--- src/rtl/robot_odometry.sv ---
// ---------------------------------------------------------------------------
// robot_odometry
//
// Executes front/rotate movement commands from the wall-following controller.
// One command is accepted at a time. Each command drives timed turn and/or
// forward motor pulses, then commits the resulting heading, grid position
// and completed-move count.
//
// Parameters:
//   MOVE_CYCLES - cycles motor_fwd stays high per grid step (>= 1)
//   TURN_CYCLES - cycles motor_turn stays high per 90 deg CW turn (>= 1)
//   COORD_W     - width of each two's-complement position coordinate
//
// Ports:
//   clk         - clock, all state updates on the rising edge
//   reset       - synchronous, active-high reset
//   cmd_valid   - a command is present on front/rotate
//   front       - move one cell along the current heading
//   rotate      - rotate 90 deg clockwise (done before any move)
//   cmd_ready   - block is idle and accepts a command this cycle
//   motor_fwd   - forward motor enable
//   motor_turn  - turn motor enable
//   heading     - 0=N, 1=E, 2=S, 3=W
//   pos_x       - X coordinate, east positive
//   pos_y       - Y coordinate, north positive
//   step_count  - completed forward moves, saturating at 16'hFFFF
//   at_origin   - pos_x == 0 and pos_y == 0
// ---------------------------------------------------------------------------
module robot_odometry #(
    parameter int MOVE_CYCLES = 4,
    parameter int TURN_CYCLES = 2,
    parameter int COORD_W     = 8
) (
    input  logic               clk,
    input  logic               reset,
    input  logic               cmd_valid,
    input  logic               front,
    input  logic               rotate,
    output logic               cmd_ready,
    output logic               motor_fwd,
    output logic               motor_turn,
    output logic [1:0]         heading,
    output logic [COORD_W-1:0] pos_x,
    output logic [COORD_W-1:0] pos_y,
    output logic [15:0]        step_count,
    output logic               at_origin
);

    localparam int MAX_CYC = (MOVE_CYCLES > TURN_CYCLES) ? MOVE_CYCLES : TURN_CYCLES;
    localparam int CNT_W   = (MAX_CYC > 1) ? $clog2(MAX_CYC) : 1;

    // The counter counts down to zero; a state lasting N cycles loads N-1.
    localparam logic [CNT_W-1:0]   MOVE_LOAD = CNT_W'(MOVE_CYCLES - 1);
    localparam logic [CNT_W-1:0]   TURN_LOAD = CNT_W'(TURN_CYCLES - 1);
    localparam logic [COORD_W-1:0] COORD_ONE = COORD_W'(1);

    typedef enum logic [1:0] {
        IDLE = 2'd0,
        TURN = 2'd1,
        MOVE = 2'd2
    } state_t;

    state_t               state_q, state_d;
    logic [CNT_W-1:0]     cnt_q, cnt_d;
    logic                 front_q, front_d;
    logic [1:0]           heading_q, heading_d;
    logic [COORD_W-1:0]   pos_x_q, pos_x_d;
    logic [COORD_W-1:0]   pos_y_q, pos_y_d;
    logic [15:0]          step_q, step_d;
    logic                 accept;

    assign cmd_ready = (state_q == IDLE);
    assign accept    = cmd_valid & cmd_ready;

    always_ff @(posedge clk) begin
        if (reset) begin
            state_q   <= IDLE;
            cnt_q     <= '0;
            front_q   <= 1'b0;
            heading_q <= 2'd0;
            pos_x_q   <= '0;
            pos_y_q   <= '0;
            step_q    <= '0;
        end else begin
            state_q   <= state_d;
            cnt_q     <= cnt_d;
            front_q   <= front_d;
            heading_q <= heading_d;
            pos_x_q   <= pos_x_d;
            pos_y_q   <= pos_y_d;
            step_q    <= step_d;
        end
    end

    always_comb begin
        state_d    = state_q;
        cnt_d      = cnt_q;
        front_d    = front_q;
        heading_d  = heading_q;
        pos_x_d    = pos_x_q;
        pos_y_d    = pos_y_q;
        step_d     = step_q;
        motor_fwd  = 1'b0;
        motor_turn = 1'b0;

        unique case (state_q)
            IDLE: begin
                // Only front needs to be remembered: rotate is fully resolved
                // by the IDLE->TURN decision. Both-zero is a silent no-op.
                if (accept) begin
                    front_d = front;
                    if (rotate) begin
                        state_d = TURN;
                        cnt_d   = TURN_LOAD;
                    end else if (front) begin
                        state_d = MOVE;
                        cnt_d   = MOVE_LOAD;
                    end
                end
            end

            TURN: begin
                motor_turn = 1'b1;
                if (cnt_q == '0) begin
                    heading_d = heading_q + 2'd1;
                    if (front_q) begin
                        state_d = MOVE;
                        cnt_d   = MOVE_LOAD;
                    end else begin
                        state_d = IDLE;
                    end
                end else begin
                    cnt_d = cnt_q - 1'b1;
                end
            end

            MOVE: begin
                motor_fwd = 1'b1;
                if (cnt_q == '0) begin
                    state_d = IDLE;
                    unique case (heading_q)
                        2'd0: pos_y_d = pos_y_q + COORD_ONE;
                        2'd1: pos_x_d = pos_x_q + COORD_ONE;
                        2'd2: pos_y_d = pos_y_q - COORD_ONE;
                        2'd3: pos_x_d = pos_x_q - COORD_ONE;
                        default: ;
                    endcase
                    if (step_q != '1) begin
                        step_d = step_q + 16'd1;
                    end
                end else begin
                    cnt_d = cnt_q - 1'b1;
                end
            end

            default: state_d = IDLE;
        endcase
    end

    assign heading    = heading_q;
    assign pos_x      = pos_x_q;
    assign pos_y      = pos_y_q;
    assign step_count = step_q;
    assign at_origin  = (pos_x_q == '0) && (pos_y_q == '0);

endmodule

--- config.mk ---
export PLATFORM = ihp-sg13g2
export DESIGN_NAME = robot_odometry
export DESIGN_NICKNAME = d
export VERILOG_FILES = /design/src/rtl/robot_odometry.sv
export SDC_FILE = /design/constraint.sdc
export NUM_CORES = 1
export LEC_CHECK = 0
export BUFFER_PORTS_ARGS = -buffer_cell sg13g2_buf_4
export CORE_MARGIN = 25
export CORE_UTILIZATION = 55
export CTS_CLUSTER_SIZE = 5
export DETAILED_ROUTE_END_ITERATION = 16
export PLACE_DENSITY_LB_ADDON = 0.3
export SLEW_MARGIN = 40
export SYNTH_ARGS = -nofsm -noshare
export SYNTH_HDL_FRONTEND = slang
export SYNTH_SLANG_ARGS = --single-unit
--- constraint.sdc ---
create_clock -name clk -period 1.38 [get_ports clk]
set_input_delay 0.276 -clock clk [delete_from_list [all_inputs] [get_ports clk]]
set_output_delay 0.276 -clock clk [all_outputs]
set_load 0.05 [all_outputs]
==> flow_summary.json, run 1 <==
{
  "outcome": "finished clean",
  "clockRootBuffer": "buf_4",
  "cp.required_ns": 1.10,
  "cts_sinks": 39,
  "layout.nets": 370,
  "tightest_slew_ns": 0.278,
  "finClkSkew_ns": 0.00651,
  "whs_ns": 0.191,
  "vias": 1985,
  "clk_pin_slew_ns": 0.05,
  "cp_max_fo": 5,
  "final_area_um2": 5240,
  "hold_path.class": "in -> reg",
  "place_ws_ns": 0.122,
  "powerDensity_nw_per_um2": 434,
  "fin_ws_ns": 0.0234,
  "fp.dieArea_um2": 18600,
  "reg2reg_to": "step_count[11]",
  "die_x_um": 136,
  "cp-end-kind": "primary output",
  "core_um2": 7110,
  "yosysTopAreaCellShare": 0.466,
  "ys_ff_latch": 39,
  "start_kind": "register",
  "grt_antenna_before_repair": 0,
  "grt_max_degree": 9,
  "rr_worst_depth": 5,
  "via_per_inst": 5.45,
  "critical_path.startpoint": "pos_x[4]",
  "drive_gt1_frac": 0.179,
  "clock_path_buffers": 2,
  "wirelength_um": 7560,
  "grtUsageTotal": 0.0596,
  "grt_first_pass_wirelength_um": 12300,
  "crit_end": "at_origin",
  "tns_ns": 0,
  "rows": 22,
  "drv_cap": 0,
  "slew_headroom": 0.889,
  "dp_hpwl_um": 5960,
  "wire_per_inst_um": 20.8,
  "start_util": 0.577,
  "ys_seq_area_frac": 0.466,
  "die_h_um": 136,
  "numCtsBuffers": 9,
  "rsz0062_at_grt": "true",
  "cts_tree": "built",
  "hold_viol": 0,
  "arrival_ns": 1.08,
  "grt.overflow.total": 0,
  "drc": 0,
  "place_area_um2": 5040,
  "fillers": 341,
  "syn_to_final_growth_pct": 27.9,
  "insertion_delay_ns": 0.23,
  "fmax_mhz": 737,
  "maxSlewViolCount": 0,
  "dr.pass1.iters": 4,
  "synth_largest_area_cell": "dfrbpq_1",
  "taps": 0,
  "yosysUniqueCellTypes": 35,
  "setup_viol": 0,
  "n_antenna_cell": 0,
  "syn_inst": 258,
  "portBuffers": 42,
  "gp_congestion": 0.482,
  "crit_type": "reg -> out",
  "postRouteAntennaNets": 0,
  "synthTopCellsByArea": "dfrbpq_1, xnor2_1, nor2_1",
  "route.metal4.wl_um": 98,
  "drt_iter0_markers": 142,
  "synth_warnings": 1,
  "hp-start": "reset",
  "drv_fanout": 0,
  "wl_metal3_um": 3150,
  "finalCritPeriodShare": 0.983,
  "rrSetupSlack_ns": 0.10,
  "metal2_length_um": 4290,
  "first_global_vias": 2048,
  "timing.final.crit_period_ns": 1.36,
  "cts_hold_buf": 0,
  "r2r-start": "cnt_q[0]",
  "power_leakage_uw": 0.144,
  "fin_util": 0.738,
  "netlist_area_um2": 4100,
  "ir_worst_vdd_uv": 4040,
  "io_pins": 43,
  "ys.flop_type": "dfrbpq_1",
  "h-tree-depth": 3,
  "syn_avg_cell_area_um2": 15.9,
  "holdPathStages": 2
}
flip-flops by register name (all words and copies together) (netlist names):
name and flops:
cnt_q 2, front_q 1, heading 2, pos_x 8
pos_y 8, state_q 2, step_count 16
power by group:
| part | internal (uW) | total [uW] | switching [uW] |
|---|---|---|---|
| clock | 241 | 496 | 255 |
| sequential | 1560 | 1570 | 14.0 |
| combinational | 73.8 | 211 | 137 |
worst min-delay path by stage:
stage / endpoint / slack (ns)
5_1_grt: step_count[14] / 0.18
4_1_cts: step_count[14] / 0.19
6_report: step_count[14] / 0.19
3_3_place_gp: step_count[5] / 0.31
3_5_place_dp: front_q / 0.31
2_1_floorplan: front_q / 0.29
final cells by class:
cell class / instances / area (um^2) / area share
Clock buffer: 9 / 131 / 0.0249
Tie cell: 39 / 283 / 0.0540
Timing Repair Buffer: 68 / 807 / 0.154
Multi-Input combinational cell: 198 / 2050 / 0.391
Sequential cell: 39 / 1910 / 0.365
Clock inverter: 1 / 5.44 / 0.00104
Inverter: 10 / 54.4 / 0.0104
synth_stat cells (2+ instances only):
master	count
nor4_1	7
and2_1	6
mux2_1	4
nor3_2	3
and4_1	2
a21oi_1	20
o21ai_1	10
nor3_1	10
nand3_1	21
dfrbpq_1	39
xor2_1	4
inv_1	10
nor2_1	39
or3_1	6
nand2_1	14
nor2b_1	5
xnor2_1	22
or4_1	3
nand4_1	9
or2_2	2
buf_1	7
nand3b_1	2
worst max-delay path: stages, from the launching register on:
cell and delay, ns:
dfrbpq_2 0.20, or4_1 0.24, nor3_2 0.12, and4_1 0.19, buf_8 0.11
cell families after synthesis:
logic type | count (synthesis) | share of synthesized area
buf+inv | 20 | 0.0372
other cells | 1 | 0.00177
mux | 4 | 0.0177
xor+xnor | 26 | 0.0921
compound gates | 33 | 0.0761
simple gates | 135 | 0.309
flops | 39 | 0.466
layer usage:
layer	track usage	vias up	part of all wire
Metal1	-	1102	-
Metal5	0	-	0.0021
Metal2	0.159	861	0.57
Metal3	0.0878	19	0.42
Metal4	0	3	0.013
stage by stage:
stage	instances	power, uW
final	364	2280
after detailed placement	349	1790
after floorplan	296	1720
after global placement	349	1790
after global routing	364	2360
after CTS	359	2290
cell usage in the layout, fill, tap and decap left out, types with 2 or more instances in the layout:
master,count
or3_1,6
o21ai_1,10
or2_2,2
and4_1,2
nor3_1,9
and2_1,6
nor4_1,6
tiehi,39
nor2b_1,5
dfrbpq_1,38
or4_1,3
nand3_1,21
mux2_1,4
buf_4,50
nor2_1,38
xnor2_1,22
nand3b_1,2
nor3_2,4
nor4_2,2
nand4_1,9
inv_1,11
a21oi_1,20
buf_1,26
xor2_1,4
nand2_1,14
nor2_2,2
what timing repair did:
| action | 4_1_cts | 5_1_grt |
|---|---|---|
| setup endpoints to repair | 1 | 2 |
| setup buffers | 0 | 5 |
| resized for setup | 2 | 3 |
| pin swaps | 0 | 2 |
(Power assumes the default switching activity.)
==> run 2, diff against run 1 <==
Settings changed: ABC_AREA set to 1.
==> run 2 against run 1 <==
Sequential power increased by 20%. Critical path depth increased by 7. Die area increased by 3.1%. Clock power increased by 10%. Global-route usage increased by 0.18 points. Combinational power increased to 6.6 times the previous value. Non-clock buffer count increased by 23. Setup slack got worse by 0.12 ns. Via count increased by 18%. Cell count increased by 22%. The flow now finishes with violations (negative setup slack).
==> flow_summary.json, run 2 <==
{
  "hold_path.class": "in -> reg",
  "start_kind": "register",
  "tns_ns": -1.18,
  "cp.required_ns": 1.48,
  "timing.final.crit_period_ns": 1.47,
  "r2r-start": "step_count[1]",
  "switchingPower_uw": 1250,
  "fin_ws_ns": -0.0949,
  "syn_inst": 309,
  "cp_max_fo": 8,
  "yosysTopAreaCellShare": 0.444,
  "wirelength_um": 8810,
  "numCtsBuffers": 9,
  "rr_worst_depth": 11,
  "arrival_ns": 1.57,
  "multi_input_area_um2": 2230,
  "crit_chain": "nand2_2 -> nor3_2 -> nand4_1 -> nor3_2 -> nand3_1 -> nor3_2 -> nand3_1 -> buf_4 -> nand2_2 -> nand2_2 -> a21oi_2",
  "ys_seq_area_frac": 0.444,
  "vias": 2340,
  "tightest_slew_ns": 0.216,
  "grt_antenna_before_repair": 0,
  "first_global_vias": 2247,
  "crit_type": "reg -> reg",
  "drive_gt1_frac": 0.257,
  "cts_sinks": 39,
  "p_sw_frac": 0.327,
  "place_area_um2": 5330,
  "violations": "negative setup slack",
  "power.internal_uw": 2580,
  "slew_headroom": 0.914,
  "synthTopCellsByArea": "dfrbpq_1, nand2_1, a21oi_1",
  "dr.pass1.iters": 4,
  "ys_ff_latch": 39,
  "fmax_mhz": 678,
  "netlist_area_um2": 4300,
  "postRouteAntennaNets": 0,
  "clock_path_buffers": 2,
  "finalCritPeriodShare": 1.07,
  "fp.dieArea_um2": 19200,
  "n_antenna_cell": 0,
  "power.total_uw": 3830,
  "combPwrFrac": 0.364,
  "whs_ns": 0.212,
  "finClkSkew_ns": 0.00477,
  "taps": 0,
  "gp_congestion": 0.505,
  "grt.overflow.total": 0,
  "drv_cap": 0,
  "rows": 23,
  "die_x_um": 138,
  "synth_warnings": 1,
  "io_pins": 43,
  "reg2reg_to": "step_count[11]",
  "start_util": 0.563,
  "seq_area_um2": 1920,
  "core_um2": 7640,
  "via_per_inst": 5.27,
  "outcome": "finished with violations",
  "grt_first_pass_wirelength_um": 13700,
  "largest_reg_flops": 16,
  "slowest_stage": "dfrbpq_2",
  "grt_max_degree": 9,
  "rsz0062_at_grt": "true",
  "drv_fanout": 0,
  "yosysUniqueCellTypes": 28,
  "critical_path.startpoint": "step_count[1]",
  "yosysMostFrequentCell": "nand2_1",
  "power_leakage_uw": 0.152,
  "cts_tree": "built",
  "drc": 0,
  "ys.flop_type": "dfrbpq_1",
  "insertion_delay_ns": 0.22,
  "p_seq_frac": 0.493,
  "final_common_cell": "buf_4",
  "setup_viol": 16,
  "synth_commonest_cells": "nand2_1, dfrbpq_1, a21oi_1, nor2_1, inv_1",
  "final_area_um2": 5850,
  "clk_pin_slew_ns": 0.05,
  "wire_per_inst_um": 19.8,
  "maxSlewViolCount": 0,
  "dp_hpwl_um": 6640,
  "drt_iter0_markers": 196,
  "powerDensity_nw_per_um2": 655,
  "die_h_um": 138,
  "hold_viol": 0,
  "ir_worst_vdd_uv": 9180,
  "syn_to_final_growth_pct": 36.1,
  "grtUsageTotal": 0.0614,
  "h-tree-depth": 3,
  "syn_avg_cell_area_um2": 13.9,
  "fillers": 338,
  "cp-end-kind": "register",
  "fin_util": 0.766,
  "clockRootBuffer": "buf_4",
  "portBuffers": 42,
  "layout.nets": 446,
  "rrSetupSlack_ns": -0.09,
  "cpPeakStageDelay_ns": 0.20,
  "p_clk_frac": 0.143,
  "crit_end": "step_count[11]",
  "synth_largest_area_cell": "dfrbpq_1",
  "layout_common_cells": "buf_4, buf_1, tiehi"
}
-- run 2: cell count changes after synthesis, moves of 6 or more --
cell,change
a21oi_1,+15
xnor2_1,-9
nand2_1,+34
inv_1,+24
or3_1,-6
nand4_1,-7
o21ai_1,+11
-- run 2: layer usage --
metal   GRT usage  wire length [um]  up-vias
Metal4          0               262        0
Metal1          -                 -     1274
Metal5          0                 0        -
Metal3     0.0803              3320       49
Metal2      0.177              5230     1017
-- run 2: kinds of logic after synthesis --
| logic type | share of synthesized area |
|---|---|
| AND/OR/NAND/NOR | 0.290 |
| flip-flops | 0.444 |
| XOR/XNOR | 0.0608 |
| other | 0.00169 |
| AO/OA/AOI/OAI | 0.134 |
| buffers and inverters | 0.0692 |
-- run 2: final cells by class --
type                    count  area share
flip-flops and latches     39       0.329
tie cells                  39      0.0484
repair buffers             91       0.179
inverters                  34      0.0338
clock inverters             1    0.000930
clock buffers              13      0.0273
multi-input cells         227       0.382
-- run 2: worst min-delay path by stage --
stage | cells after the start | slack, ns | startpoint | to
after floorplan | 2 | 0.28 | front_q | front_q
after global placement | 1 | 0.29 | heading[1] | heading[1]
after detailed placement | 1 | 0.30 | heading[1] | heading[1]
after CTS | 2 | 0.20 | reset | pos_x[0]
after global routing | 2 | 0.19 | reset | cnt_q[0]
final | 2 | 0.21 | reset | pos_x[0]
-- run 2: stage by stage --
| step | worst slack (ns) | instances |
|---|---|---|
| 2_1_floorplan | -0.170 | 347 |
| 3_3_place_gp | 0.0279 | 413 |
| 4_1_cts | -0.0322 | 431 |
| 6_report | -0.0949 | 444 |
| 3_5_place_dp | -0.0713 | 413 |
| 5_1_grt | -0.209 | 444 |
-- run 2: what timing repair did --
item | 4_1_cts | 5_1_grt
gates resized for setup | 12 | 34
pin swaps | 0 | 6
setup buffers | 6 | 13
hold buffers | 0 | 0
endpoints found under the hold margin | 0 | 0
endpoints found under the setup margin | 15 | 32
-- run 2: power by group through the flow --
stage	registers, uW	logic [uW]	clock network, uW
floorplan	2050	681	0
global placement	1890	1230	0
detailed placement	1900	1260	0
CTS	1880	1280	560
global route	1910	1540	606
finish	1890	1400	546
-- run 2: worst max-delay path: cells and delay by family, from the launching register on --
family	cells	cell delay (ns)
AOI/OAI and AO/OA	1	0.07
DFF	1	0.20
buffers and inverters	1	0.12
and+or+nand+nor	9	0.96
